<file path="config.mk">
export PLATFORM = ihp-sg13g2
export DESIGN_NAME = blink_seq_ctrl
export DESIGN_NICKNAME = d
export VERILOG_FILES = /design/src/rtl/blink_pkg.sv /design/src/rtl/tick_gen.sv /design/src/rtl/blink_seq_ctrl.sv
export SDC_FILE = /design/constraint.sdc
export NUM_CORES = 1
export LEC_CHECK = 0
export BUFFER_PORTS_ARGS = -buffer_cell sg13g2_buf_4
export CELL_PAD_IN_SITES_DETAIL_PLACEMENT = 1
export CELL_PAD_IN_SITES_GLOBAL_PLACEMENT = 1
export CORE_MARGIN = 18
export CORE_UTILIZATION = 52
export DETAILED_ROUTE_END_ITERATION = 7
export GPL_ROUTABILITY_DRIVEN = 1
export PLACE_DENSITY = 0.92
export SKIP_CTS_REPAIR_TIMING = 1
export SLEW_MARGIN = 10
export SYNTH_ARGS = -nofsm -noshare
export SYNTH_HDL_FRONTEND = slang
export SYNTH_SLANG_ARGS = --single-unit
</file>
<file path="constraint.sdc">
create_clock -name clk_i -period 3.05 [get_ports clk_i]
set_input_delay 0.305 -clock clk_i [delete_from_list [all_inputs] [get_ports clk_i]]
set_output_delay 0.305 -clock clk_i [all_outputs]
set_load 0.01 [all_outputs]
</file>
<file path="src/rtl/blink_pkg.sv">
// Shared definitions for the blink LED pattern sequencer: FSM state encoding
// and default sizing constants.
package blink_pkg;

    typedef enum logic {
        ST_IDLE = 1'b0,
        ST_RUN  = 1'b1
    } state_e;

    localparam int BLINK_TICK_DIV = 100000;
    localparam int BLINK_STEPS    = 16;
    localparam int BLINK_DUR_W    = 8;
    localparam int BLINK_REP_W    = 8;

endpackage

</file>
<file path="src/rtl/tick_gen.sv">
// Prescaler: one-cycle tick_o every TICK_DIV cycles while clr_i is low.
// clr_i holds the count at zero and suppresses the tick.
module tick_gen #(
    parameter int TICK_DIV = 4
) (
    input  logic clk_i,
    input  logic rst_n_i,
    input  logic clr_i,
    output logic tick_o
);
    localparam int W = (TICK_DIV > 1) ? $clog2(TICK_DIV) : 1;
    localparam logic [W-1:0] LAST = W'(TICK_DIV - 1);

    logic [W-1:0] presc_q;

    assign tick_o = !clr_i && (presc_q == LAST);

    always_ff @(posedge clk_i) begin
        if (!rst_n_i) begin
            presc_q <= '0;
        end else if (clr_i || tick_o) begin
            presc_q <= '0;
        end else begin
            presc_q <= presc_q + W'(1);
        end
    end

endmodule

</file>
<file path="src/rtl/blink_seq_ctrl.sv">
// LED pattern sequencer: plays a STEPS-bit pattern for a number of repeats, one step per (dur+1) ticks.
// Optional BLINK_SEQ_QUEUE_EN adds a one-entry pending command slot loaded back-to-back on finish.
module blink_seq_ctrl
    import blink_pkg::*;
#(
    parameter int TICK_DIV = BLINK_TICK_DIV,
    parameter int STEPS    = BLINK_STEPS,
    parameter int DUR_W    = BLINK_DUR_W,
    parameter int REP_W    = BLINK_REP_W
) (
    input  logic                     clk_i,
    input  logic                     rst_n_i,
    input  logic                     cmd_valid_i,
    output logic                     cmd_ready_o,
    input  logic [STEPS-1:0]         cmd_pattern_i,
    input  logic [$clog2(STEPS)-1:0] cmd_last_i,
    input  logic [DUR_W-1:0]         cmd_dur_i,
    input  logic [REP_W-1:0]         cmd_rep_i,
    input  logic                     abort_i,
    output logic                     led_o,
    output logic                     busy_o,
    output logic                     done_o
);
    localparam int SW = $clog2(STEPS);

    state_e            state_q;
    logic [STEPS-1:0]  pat_q;
    logic [SW-1:0]     last_q, step_q, step_d;
    logic [DUR_W-1:0]  dur_q, dur_cnt_q, dur_cnt_d;
    logic [REP_W-1:0]  rep_q, rep_cnt_q, rep_cnt_d;
    logic              led_q, busy_q, done_q;

    logic              tick, accept, step_end, pat_end, finish, reload;
    logic [STEPS-1:0]  ld_pat;
    logic [SW-1:0]     ld_last;
    logic [DUR_W-1:0]  ld_dur;
    logic [REP_W-1:0]  ld_rep;

    tick_gen #(.TICK_DIV(TICK_DIV)) u_tick (
        .clk_i   (clk_i),
        .rst_n_i (rst_n_i),
        .clr_i   (state_q != ST_RUN),
        .tick_o  (tick)
    );

`ifdef BLINK_SEQ_QUEUE_EN
    logic              slot_vld_q;
    logic [STEPS-1:0]  slot_pat_q;
    logic [SW-1:0]     slot_last_q;
    logic [DUR_W-1:0]  slot_dur_q;
    logic [REP_W-1:0]  slot_rep_q;

    assign cmd_ready_o = rst_n_i && !abort_i && ((state_q == ST_IDLE) || !slot_vld_q);
    assign reload      = slot_vld_q || accept;
    assign ld_pat      = slot_vld_q ? slot_pat_q  : cmd_pattern_i;
    assign ld_last     = slot_vld_q ? slot_last_q : cmd_last_i;
    assign ld_dur      = slot_vld_q ? slot_dur_q  : cmd_dur_i;
    assign ld_rep      = slot_vld_q ? slot_rep_q  : cmd_rep_i;
`else
    assign cmd_ready_o = rst_n_i && !abort_i && (state_q == ST_IDLE);
    assign reload      = 1'b0;
    assign ld_pat      = cmd_pattern_i;
    assign ld_last     = cmd_last_i;
    assign ld_dur      = cmd_dur_i;
    assign ld_rep      = cmd_rep_i;
`endif

    assign accept   = cmd_valid_i && cmd_ready_o;
    assign step_end = tick && (dur_cnt_q == dur_q);
    assign pat_end  = step_end && (step_q == last_q);
    // rep==0 plays forever, so the repeat counter is only compared in finite mode
    assign finish   = pat_end && (rep_q != '0) && ((rep_cnt_q + REP_W'(1)) == rep_q);

    assign dur_cnt_d = step_end ? '0 : (tick ? dur_cnt_q + DUR_W'(1) : dur_cnt_q);
    assign step_d    = pat_end ? '0 : (step_end ? step_q + SW'(1) : step_q);
    assign rep_cnt_d = pat_end ? rep_cnt_q + REP_W'(1) : rep_cnt_q;

    always_ff @(posedge clk_i) begin
        if (!rst_n_i) begin
            state_q   <= ST_IDLE;
            pat_q     <= '0;
            last_q    <= '0;
            dur_q     <= '0;
            rep_q     <= '0;
            step_q    <= '0;
            dur_cnt_q <= '0;
            rep_cnt_q <= '0;
            led_q     <= 1'b0;
            busy_q    <= 1'b0;
            done_q    <= 1'b0;
`ifdef BLINK_SEQ_QUEUE_EN
            slot_vld_q  <= 1'b0;
            slot_pat_q  <= '0;
            slot_last_q <= '0;
            slot_dur_q  <= '0;
            slot_rep_q  <= '0;
`endif
        end else begin
            done_q <= 1'b0;
            case (state_q)
                ST_IDLE: begin
                    if (accept) begin
                        state_q   <= ST_RUN;
                        pat_q     <= cmd_pattern_i;
                        last_q    <= cmd_last_i;
                        dur_q     <= cmd_dur_i;
                        rep_q     <= cmd_rep_i;
                        step_q    <= '0;
                        dur_cnt_q <= '0;
                        rep_cnt_q <= '0;
                        led_q     <= cmd_pattern_i[0];
                        busy_q    <= 1'b1;
                    end
                end
                ST_RUN: begin
                    if (abort_i) begin
                        state_q <= ST_IDLE;
                        led_q   <= 1'b0;
                        busy_q  <= 1'b0;
`ifdef BLINK_SEQ_QUEUE_EN
                        slot_vld_q <= 1'b0;
`endif
                    end else if (finish) begin
                        done_q    <= 1'b1;
                        step_q    <= '0;
                        dur_cnt_q <= '0;
                        rep_cnt_q <= '0;
                        if (reload) begin
                            // back-to-back: stay in RUN with the queued pattern
                            pat_q  <= ld_pat;
                            last_q <= ld_last;
                            dur_q  <= ld_dur;
                            rep_q  <= ld_rep;
                            led_q  <= ld_pat[0];
`ifdef BLINK_SEQ_QUEUE_EN
                            slot_vld_q <= 1'b0;
`endif
                        end else begin
                            state_q <= ST_IDLE;
                            led_q   <= 1'b0;
                            busy_q  <= 1'b0;
                        end
                    end else begin
                        step_q    <= step_d;
                        dur_cnt_q <= dur_cnt_d;
                        rep_cnt_q <= rep_cnt_d;
                        led_q     <= pat_q[step_d];
`ifdef BLINK_SEQ_QUEUE_EN
                        if (accept) begin
                            slot_vld_q  <= 1'b1;
                            slot_pat_q  <= cmd_pattern_i;
                            slot_last_q <= cmd_last_i;
                            slot_dur_q  <= cmd_dur_i;
                            slot_rep_q  <= cmd_rep_i;
                        end
`endif
                    end
                end
                default: begin
                    state_q <= ST_IDLE;
                    led_q   <= 1'b0;
                    busy_q  <= 1'b0;
                end
            endcase
        end
    end

    assign led_o  = led_q;
    assign busy_o = busy_q;
    assign done_o = done_q;

endmodule

</file>
==> results of run 1 <==
-- flip-flops by register name, indices dropped and copies added (netlist names), 4 cells and up --
| name | flops |
|---|---|
| dur_cnt_q | 8 |
| dur_q | 8 |
| last_q | 4 |
| pat_q | 16 |
| rep_cnt_q | 8 |
| rep_q | 8 |
| step_q | 4 |
| u_tick.presc_q | 17 |
-- synthesized netlist by cell type (all sizes together) (2+ instances only) --
library cell and instances:
nor3 10, nand3 18, nand3b 2, xor2 26
a22oi 9, mux2 7, dfrbpq 77, a21oi 51
and2 10, nand2b 9, xnor2 19, nor4 7
o21ai 17, inv 19, nor2 42, buf 37
nand2 96, and4 6, and3 3, nor2b 5
or4 2, nand4 8, a221oi 3, or3 6
-- kinds of logic (layout without fill, tap and decap cells) --
| family | Yosys count | in the layout | synth area share |
|---|---|---|---|
| buffers and inverters | 57 | 106 | 0.0843 |
| multiplexers | 8 | 8 | 0.0206 |
| AND/OR/NAND/NOR | 225 | 225 | 0.244 |
| flip-flops | 77 | 77 | 0.470 |
| XOR/XNOR | 45 | 45 | 0.0814 |
| other | 1 | 77 | 0.000904 |
| AO/OA/AOI/OAI | 81 | 81 | 0.0987 |
-- report_power, final --
group | switching [mW] | internal (mW)
logic | 0.0667 | 0.0490
registers | 0.00957 | 1.39
clock network | 0.268 | 0.398
total | 0.345 | 1.84
-- per-layer routing --
layer	global-route usage	up-vias	wire [um]
Metal1	-	1882	-
Metal2	0.249	1585	9280
Metal3	0.111	98	5520
Metal4	0.000355	0	636
Metal5	0	-	0
-- final timing paths --
| path | depth (start not counted) | slack (ns) | end | startpoint |
|---|---|---|---|---|
| min reg2reg | 2 | 0.30 | pat_q[11] | pat_q[11] |
| max reg2reg | 10 | 0.79 | led_o | step_q[2] |
| max | 10 | 0.79 | led_o | step_q[2] |
| min | 3 | 0.13 | pat_q[6] | cmd_pattern_i[6] |
-- layout by cell type (no fill, tap or decap) --
master,count
sg13g2_o21ai_1,17
sg13g2_nor2_2,2
sg13g2_a221oi_1,3
sg13g2_inv_1,21
sg13g2_a21oi_1,47
sg13g2_nor2b_2,3
sg13g2_xnor2_1,19
sg13g2_a22oi_1,9
sg13g2_or3_1,6
sg13g2_and4_1,6
sg13g2_and2_1,10
sg13g2_nand2_2,2
sg13g2_a21oi_2,4
sg13g2_or2_1,1
sg13g2_or4_1,2
sg13g2_xor2_1,26
sg13g2_nor2_1,40
sg13g2_nor3_1,7
sg13g2_buf_1,24
sg13g2_nand2_1,94
sg13g2_nor4_2,1
sg13g2_dfrbpq_1,77
sg13g2_nor4_1,6
sg13g2_a21o_1,1
sg13g2_nor2b_1,2
sg13g2_nand3_1,18
sg13g2_nand4_1,8
sg13g2_and3_1,3
sg13g2_mux2_1,7
sg13g2_mux4_1,1
sg13g2_buf_8,16
sg13g2_nand2b_1,9
sg13g2_nor3_2,3
sg13g2_tiehi,77
sg13g2_buf_4,44
sg13g2_nand3b_1,2
sg13g2_inv_2,1
-- stage by stage --
step | setup slack, ns | instances | hold WS [ns] | power [mW] | util
floorplan | 1.35 | 570 | 0.269 | 1.48 | -
global placement | 0.870 | 599 | 0.281 | 1.52 | 0.588
detailed placement | 0.806 | 599 | 0.292 | 1.52 | 0.588
CTS | 0.787 | 619 | 0.121 | 2.19 | 0.615
global route | 0.631 | 619 | 0.0885 | 2.26 | 0.615
finish | 0.795 | 619 | 0.132 | 2.18 | 0.615
-- cell type report --
class	count	area, um^2
Clock buffer	17	392
Clock inverter	3	16.3
Fill cell	1014	5770
Timing Repair Buffer	67	798
Tie cell	77	559
Inverter	19	105
Multi-Input combinational cell	359	3570
Sequential cell	77	3770
-- worst max-delay path, cell delays in order (launching register included) --
cell	delay [ns]
sg13g2_dfrbpq_1	0.28
sg13g2_xor2_1	0.12
sg13g2_nor4_2	0.31
sg13g2_buf_1	0.20
sg13g2_nand2b_1	0.10
sg13g2_nand3_1	0.10
sg13g2_a22oi_1	0.36
sg13g2_mux2_1	0.26
sg13g2_a221oi_1	0.23
sg13g2_a22oi_1	0.12
sg13g2_nand3_1	0.06
==> insert_results.sql, run 1 <==
INSERT INTO impl_metrics (metric_group, metric, value, unit) VALUES
('worst_setup_path', 'path_class', 'reg -> reg', ''),
('routing', 'wl_per_cell', '24.9', 'um'),
('synth', 'number_of_synthesized_register_bits', '77', ''),
('global_routing', 'grt_max_degree', '17', ''),
('synth', 'synth_cell_type_count', '40', ''),
('worst_setup_path', 'startpoint_type', 'flip-flop', ''),
('timing', 'rsz0062_at_grt', 'false', ''),
('synth', 'synth_area', '8030', 'um^2'),
('timing', 'timing.final.crit_share', '0.739', ''),
('global_routing', 'grt_pass1_vias', '3741', ''),
('clock_network', 'cts.htree.levels', '4', ''),
('final_layout', 'synthToLayoutAreaGrowth', '14.8', '%'),
('timing', 'setup_viol', '0', ''),
('clock_network', 'cts_root_buffer', 'sg13g2_buf_4', ''),
('synth', 'synth.avg_cell_area', '16.2', 'um^2'),
('clock_network', 'cts.sink_count', '77', ''),
('global_routing', 'global_route_wire_length_before_repair', '25.0', 'mm'),
('placed_design', 'place_hpwl', '11.9', 'mm'),
('clock_network', 'cts_buffers', '17', ''),
('flow_run', 'maxCapViolations', '0', ''),
('global_routing', 'overflow_left_after_global_routing', '0', ''),
('routing', 'route.final.wire_length', '15.4', 'mm'),
('run_status', 'status', 'finished, violations left', ''),
('worst_setup_path', 'critPathArrivalTime', '2.48', 'ns'),
('power', 'power_density', '237', 'nW/um^2'),
('routing', 'drt_first_pass_iters', '4', ''),
('floorplan', 'die-height', '160', 'um'),
('timing', 'worst_pin_slew', '0.425', 'ns'),
('clock_network', 'cts.path.max_buffers', '2', ''),
('routing', 'vias', '3565', ''),
('floorplan', 'core_area', '15000', 'um^2'),
('synth', 'ys_top_cells_by_area', 'sg13g2_dfrbpq_1, sg13g2_nand2_1, sg13g2_a21oi_1', ''),
('floorplan', 'n_tap_cell', '0', ''),
('floorplan', 'pin_count', '44', ''),
('clock_network', 'clkLatencyLatePin', '0.34', 'ns'),
('timing', 'timing.final.hold_violations', '0', ''),
('placed_design', 'portBuffers', '43', ''),
('synth', 'postSynthCellCount', '494', ''),
('timing', 'timing.final.max_slew_violations', '0', ''),
('timing', 'final.min_clock_period', '2.26', 'ns'),
('global_routing', 'initial_antenna_violation_count', '0', ''),
('power', 'p_leak', '336', 'nW'),
('hold_path', 'holdCritPathClass', 'in -> reg', ''),
('floorplan', 'die_area', '25700', 'um^2'),
('power', 'worst_vdd_drop', '0.00288', 'V'),
('worst_setup_path', 'timing.critical_path.fanout_max', '8', ''),
('final_layout', 'net_count_final', '658', ''),
('routing', 'number_of_drc_violations_after_detailed_routing', '0', ''),
('floorplan', 'start_util', '0.536', ''),
('timing', 'timing.fmax', '0.443', 'GHz'),
('global_routing', 'global_route.usage.total', '0.0856', ''),
('final_layout', 'antennaDiodeCount', '0', ''),
('placed_design', 'placedInstanceArea', '8810', 'um^2'),
('run_status', 'failed_checks', 'max-fanout violations', ''),
('worst_setup_path', 'crit_path_end_kind', 'flip-flop', ''),
('clock_network', 'tritoncts', 'done', ''),
('routing', 'ant_nets', '0', ''),
('worst_setup_path', 'worstPathRequired', '3.27', 'ns'),
('timing', 'number_of_max_fanout_violations_in_the_final_report', '1', ''),
('final_layout', 'fraction_of_layout_instances_using_a_drive_strength_above_1', '0.123', ''),
('timing', 'worst_slew_margin_rel', '0.830', ''),
('routing', 'vias_per_cell', '5.76', ''),
('synth', 'total_of_warnings_raised_by_yosys', '1', ''),
('timing', 'setup_tns', '0', 'ns'),
('timing', 'fin_skew', '0.00936', 'ns'),
('synth', 'synth-main-ff-cell', 'sg13g2_dfrbpq_1', ''),
('synth', 'yosysTopAreaCell', 'sg13g2_dfrbpq_1', ''),
('synth', 'proportion_of_synthesized_chip_area_in_sequential_cells', '0.470', ''),
('synth', 'synth_top_area_frac', '0.470', ''),
('floorplan', 'rows', '32', ''),
('final_layout', 'finish.instance_area', '9210', 'um^2'),
('clock_network', 'clk_transition_reported_paths', '0.03', 'ns'),
('floorplan', 'x_dimension_of_the_die', '160', 'um'),
('routing', 'drt_initial_violations', '162', ''),
('placed_design', 'finalWeightedCongestion', '0.492', '');
Power figures use the tool's default switching activity.
==> inputs of run 2 (changes only) <==
--- a/config.mk
+++ b/config.mk
@@ -5,14 +5,15 @@
 export SDC_FILE = /design/constraint.sdc
 export NUM_CORES = 1
 export LEC_CHECK = 0
+export ABC_AREA = 1
 export BUFFER_PORTS_ARGS = -buffer_cell sg13g2_buf_4
 export CELL_PAD_IN_SITES_DETAIL_PLACEMENT = 1
 export CELL_PAD_IN_SITES_GLOBAL_PLACEMENT = 1
 export CORE_MARGIN = 18
-export CORE_UTILIZATION = 52
+export CORE_UTILIZATION = 46
 export DETAILED_ROUTE_END_ITERATION = 7
 export GPL_ROUTABILITY_DRIVEN = 1
-export PLACE_DENSITY = 0.92
+export PLACE_DENSITY = 0.85
 export SKIP_CTS_REPAIR_TIMING = 1
 export SLEW_MARGIN = 10
 export SYNTH_ARGS = -nofsm -noshare
==> constraint.sdc (replaced) <==
create_clock -name clk_i -period 2.15 [get_ports clk_i]
set_input_delay 0.215 -clock clk_i [delete_from_list [all_inputs] [get_ports clk_i]]
set_output_delay 0.215 -clock clk_i [all_outputs]
set_load 0.01 [all_outputs]
==> run 2 against run 1 <==
  * The flow still finishes with violations (max-fanout violations)
  * Largest cell class unchanged
  * Clock-buffer cell count unchanged
  * Critical endpoint unchanged
  * Worst setup slack got worse by 0.53 ns
  * Largest power group unchanged
  * Critical path type unchanged
  * Die area increased by 3.7%
==> insert_results.sql, run 2 <==
INSERT INTO impl_metrics (metric_group, metric, value, unit) VALUES
('final_layout', 'largest-register', 'u_tick.presc_q', ''),
('power', 'p_int', '2.62', 'mW'),
('worst_setup_path', 'crit_path_end_kind', 'flip-flop', ''),
('worst_setup_path', 'worstPathRequired', '2.37', 'ns'),
('timing', 'fin_skew', '0.00508', 'ns'),
('final_layout', 'seqCellArea', '3770', 'um^2'),
('worst_setup_path', 'cp_slowest_stage_delay', '0.30', 'ns'),
('synth', 'synth.avg_cell_area', '14.7', 'um^2'),
('timing', 'worst_pin_slew', '0.416', 'ns'),
('global_routing', 'grt_max_degree', '17', ''),
('power', 'pwr-share-comb', '0.053', ''),
('global_routing', 'global_route_wire_length_before_repair', '22.3', 'mm'),
('synth', 'postSynthCellCount', '505', ''),
('worst_setup_path', 'timing.critical_path.fanout_max', '8', ''),
('synth', 'synth_common_cells', 'sg13g2_dfrbpq_1, sg13g2_inv_1, sg13g2_nand2_1, sg13g2_a21oi_1, sg13g2_o21ai_1', ''),
('floorplan', 'core_area', '15800', 'um^2'),
('global_routing', 'initial_antenna_violation_count', '0', ''),
('flow_run', 'maxCapViolations', '0', ''),
('worst_setup_path', 'worst_setup_path_startpoint', 'state_q', ''),
('routing', 'vias_per_cell', '5.34', ''),
('floorplan', 'x_dimension_of_the_die', '163', 'um'),
('clock_network', 'clkLatencyLatePin', '0.34', 'ns'),
('routing', 'wl_per_cell', '20.9', 'um'),
('routing', 'number_of_drc_violations_after_detailed_routing', '0', ''),
('final_layout', 'final_cells', '644', ''),
('synth', 'total_of_warnings_raised_by_yosys', '1', ''),
('synth', 'yosysTopAreaCell', 'sg13g2_dfrbpq_1', ''),
('global_routing', 'global_route.usage.total', '0.0737', ''),
('power', 'power.clock.fraction', '0.303', ''),
('final_layout', 'synthToLayoutAreaGrowth', '20.9', '%'),
('floorplan', 'n_tap_cell', '0', ''),
('placed_design', 'finalWeightedCongestion', '0.528', ''),
('synth', 'ys_top_cells_by_area', 'sg13g2_dfrbpq_1, sg13g2_a21oi_1, sg13g2_nand2_1', ''),
('final_layout', 'fillCellCount', '1109', ''),
('worst_setup_path', 'crit_path_cell_trace', 'inv_4, nor2_1, nand2_1, nor2_1, nand3_1, nor2_1, nand2_1, nand2_1, nor2_2, nand2_1, nand3_1, nand3_1, nand3_1, nand3_1, a21oi_1', ''),
('global_routing', 'grt_pass1_vias', '3743', ''),
('worst_setup_path', 'critical_path.slowest_cell', 'sg13g2_dfrbpq_1', ''),
('clock_network', 'cts.path.max_buffers', '2', ''),
('timing', 'timing.final.hold_violations', '0', ''),
('timing', 'worst_slew_margin_rel', '0.834', ''),
('worst_setup_path', 'path_class', 'reg -> reg', ''),
('clock_network', 'tritoncts', 'done', ''),
('timing', 'final.min_clock_period', '1.88', 'ns'),
('final_layout', 'mostFrequentLayoutCells', 'sg13g2_dfrbpq_1, sg13g2_tiehi, sg13g2_inv_1', ''),
('worst_setup_path', 'critPathArrivalTime', '2.10', 'ns'),
('power', 'worst_vdd_drop', '0.00583', 'V'),
('routing', 'drt_first_pass_iters', '4', ''),
('floorplan', 'die_area', '26600', 'um^2'),
('power', 'power_density', '345', 'nW/um^2'),
('timing', 'rsz0062_at_grt', 'false', ''),
('global_routing', 'overflow_left_after_global_routing', '0', ''),
('floorplan', 'rows', '33', ''),
('hold_path', 'min_from', 'cmd_pattern_i[6]', ''),
('routing', 'vias', '3439', ''),
('timing', 'number_of_max_fanout_violations_in_the_final_report', '1', ''),
('synth', 'synth_top_area_frac', '0.507', ''),
('routing', 'route.final.wire_length', '13.5', 'mm'),
('synth', 'synth-main-ff-cell', 'sg13g2_dfrbpq_1', ''),
('placed_design', 'placed_cells_incl_taps', '623', ''),
('synth', 'synth-simple-area-share', '0.243', ''),
('synth', 'synth_cell_type_count', '28', ''),
('synth', 'proportion_of_synthesized_chip_area_in_sequential_cells', '0.507', ''),
('timing', 'timing.fmax', '0.531', 'GHz'),
('timing', 'timing.final.max_slew_violations', '0', ''),
('timing', 'setup_viol', '0', ''),
('routing', 'ant_nets', '0', ''),
('clock_network', 'cts_buffers', '17', ''),
('placed_design', 'portBuffers', '43', ''),
('placed_design', 'place_hpwl', '10.7', 'mm'),
('clock_network', 'clk_transition_reported_paths', '0.03', 'ns'),
('synth', 'synth_area', '7440', 'um^2'),
('timing', 'timing.final.crit_share', '0.876', ''),
('run_status', 'failed_checks', 'max-fanout violations', ''),
('floorplan', 'pin_count', '44', ''),
('power', 'switching_share', '0.156', ''),
('final_layout', 'antennaDiodeCount', '0', ''),
('power', 'p_leak', '402', 'nW'),
('final_layout', 'multi_input_logic_area', '3040', 'um^2'),
('floorplan', 'start_util', '0.471', ''),
('final_layout', 'largest_register_ffs', '17', ''),
('power', 'relative_contribution_of_sequential_cells_to_total_power', '0.644', ''),
('hold_path', 'holdCritPathClass', 'in -> reg', ''),
('worst_setup_path', 'timing.critical_path.mode_cell', 'sg13g2_nand3_1', ''),
('worst_setup_path', 'startpoint_type', 'flip-flop', ''),
('final_layout', 'fraction_of_layout_instances_using_a_drive_strength_above_1', '0.140', ''),
('synth', 'synth_comb_area_leader', 'simple AND/OR/NAND/NOR gates', ''),
('power', 'total_net_switching_power', '485', 'uW'),
('clock_network', 'cts_root_buffer', 'sg13g2_buf_4', ''),
('synth', 'synth-compound-area-share', '0.121', ''),
('synth', 'synthMuxAreaShare', '0', ''),
('floorplan', 'die-height', '163', 'um'),
('clock_network', 'cts.sink_count', '77', ''),
('final_layout', 'reg.largest.list', 'u_tick.presc_q (17), pat_q (16)', ''),
('synth', 'most_used_standard_cell_by_instance_count_after_synthesis', 'sg13g2_dfrbpq_1', ''),
('clock_network', 'cts.htree.levels', '4', ''),
('routing', 'drt_initial_violations', '133', ''),
('synth', 'number_of_synthesized_register_bits', '77', ''),
('synth', 'post_synth_xor_area_fraction', '0.0448', ''),
('run_status', 'status', 'finished, violations left', ''),
('timing', 'setup_tns', '0', 'ns'),
('worst_setup_path', 'rr_startpoint', 'state_q', ''),
('final_layout', 'net_count_final', '683', '');
-- run 2: changes by cell type after synthesis, moves of 8 or more --
cell and delta:
sg13g2_nor3_1 +20, sg13g2_nand3_1 +10, sg13g2_o21ai_1 +30, sg13g2_and2_1 -8, sg13g2_nand2_1 -33, sg13g2_nand2_2 +9, sg13g2_inv_1 +46, sg13g2_xor2_1 -19
-- run 2: area by class of cell --
type | count | share of cell area
Clock inverter | 3 | 0.00181
Inverter | 70 | 0.0459
Multi-Input combinational cell | 334 | 0.338
Clock buffer | 17 | 0.0435
Sequential cell | 77 | 0.419
Timing Repair Buffer | 66 | 0.0897
Tie cell | 77 | 0.0621
-- run 2: critical path, delay by kind of cell (launching register included) --
family | cells | cell delay (ns)
buf+inv | 1 | 0.06
compound gates | 1 | 0.06
flops | 1 | 0.30
simple gates | 13 | 1.33
-- run 2: power groups by stage --
stage	clock network (mW)	registers, mW	logic, mW
CTS	0.975	2.00	0.165
floorplan	0	2.01	0.0977
detailed placement	0	2.02	0.163
global placement	0	2.02	0.159
global route	1.04	2.00	0.188
finish	0.941	2.00	0.166
-- run 2: path summary, 6_finish.rpt --
path                                          end  slack [ns]  cells past startpoint
worst max-delay path                        led_o        0.27                     15
worst max register to register              led_o        0.27                     15
worst min register to register  u_tick.presc_q[0]        0.28                      1
worst min-delay path                     pat_q[6]        0.08                      3
-- run 2: routing by layer --
| metal | global-route usage | vias up | routed length [um] |
|---|---|---|---|
| Metal4 | 0.00103 | 0 | 304 |
| Metal2 | 0.188 | 1502 | 7410 |
| Metal3 | 0.114 | 43 | 5770 |
| Metal5 | 0 | - | 0 |
| Metal1 | - | 1894 | - |
-- run 2: kinds of logic after synthesis --
| group | after synthesis |
|---|---|
| buffers and inverters | 93 |
| DFF | 77 |
| other | 1 |
| AOI/OAI and AO/OA | 99 |
| and+or+nand+nor | 212 |
| xor gates and xnor gates | 23 |
-- run 2: per-stage QoR --
stage               cell area, um^2  hold WS (ns)  setup slack (ns)  total power, mW   util
detailed placement             8570         0.276             0.256             2.18  0.542
CTS                            8980        0.0593             0.233             3.14  0.568
finish                         9000        0.0775             0.267             3.11  0.570
global route                   9000        0.0517            0.0118             3.23  0.570
global placement               8570         0.270             0.345             2.18  0.542
floorplan                      8000         0.258             0.646             2.11      -
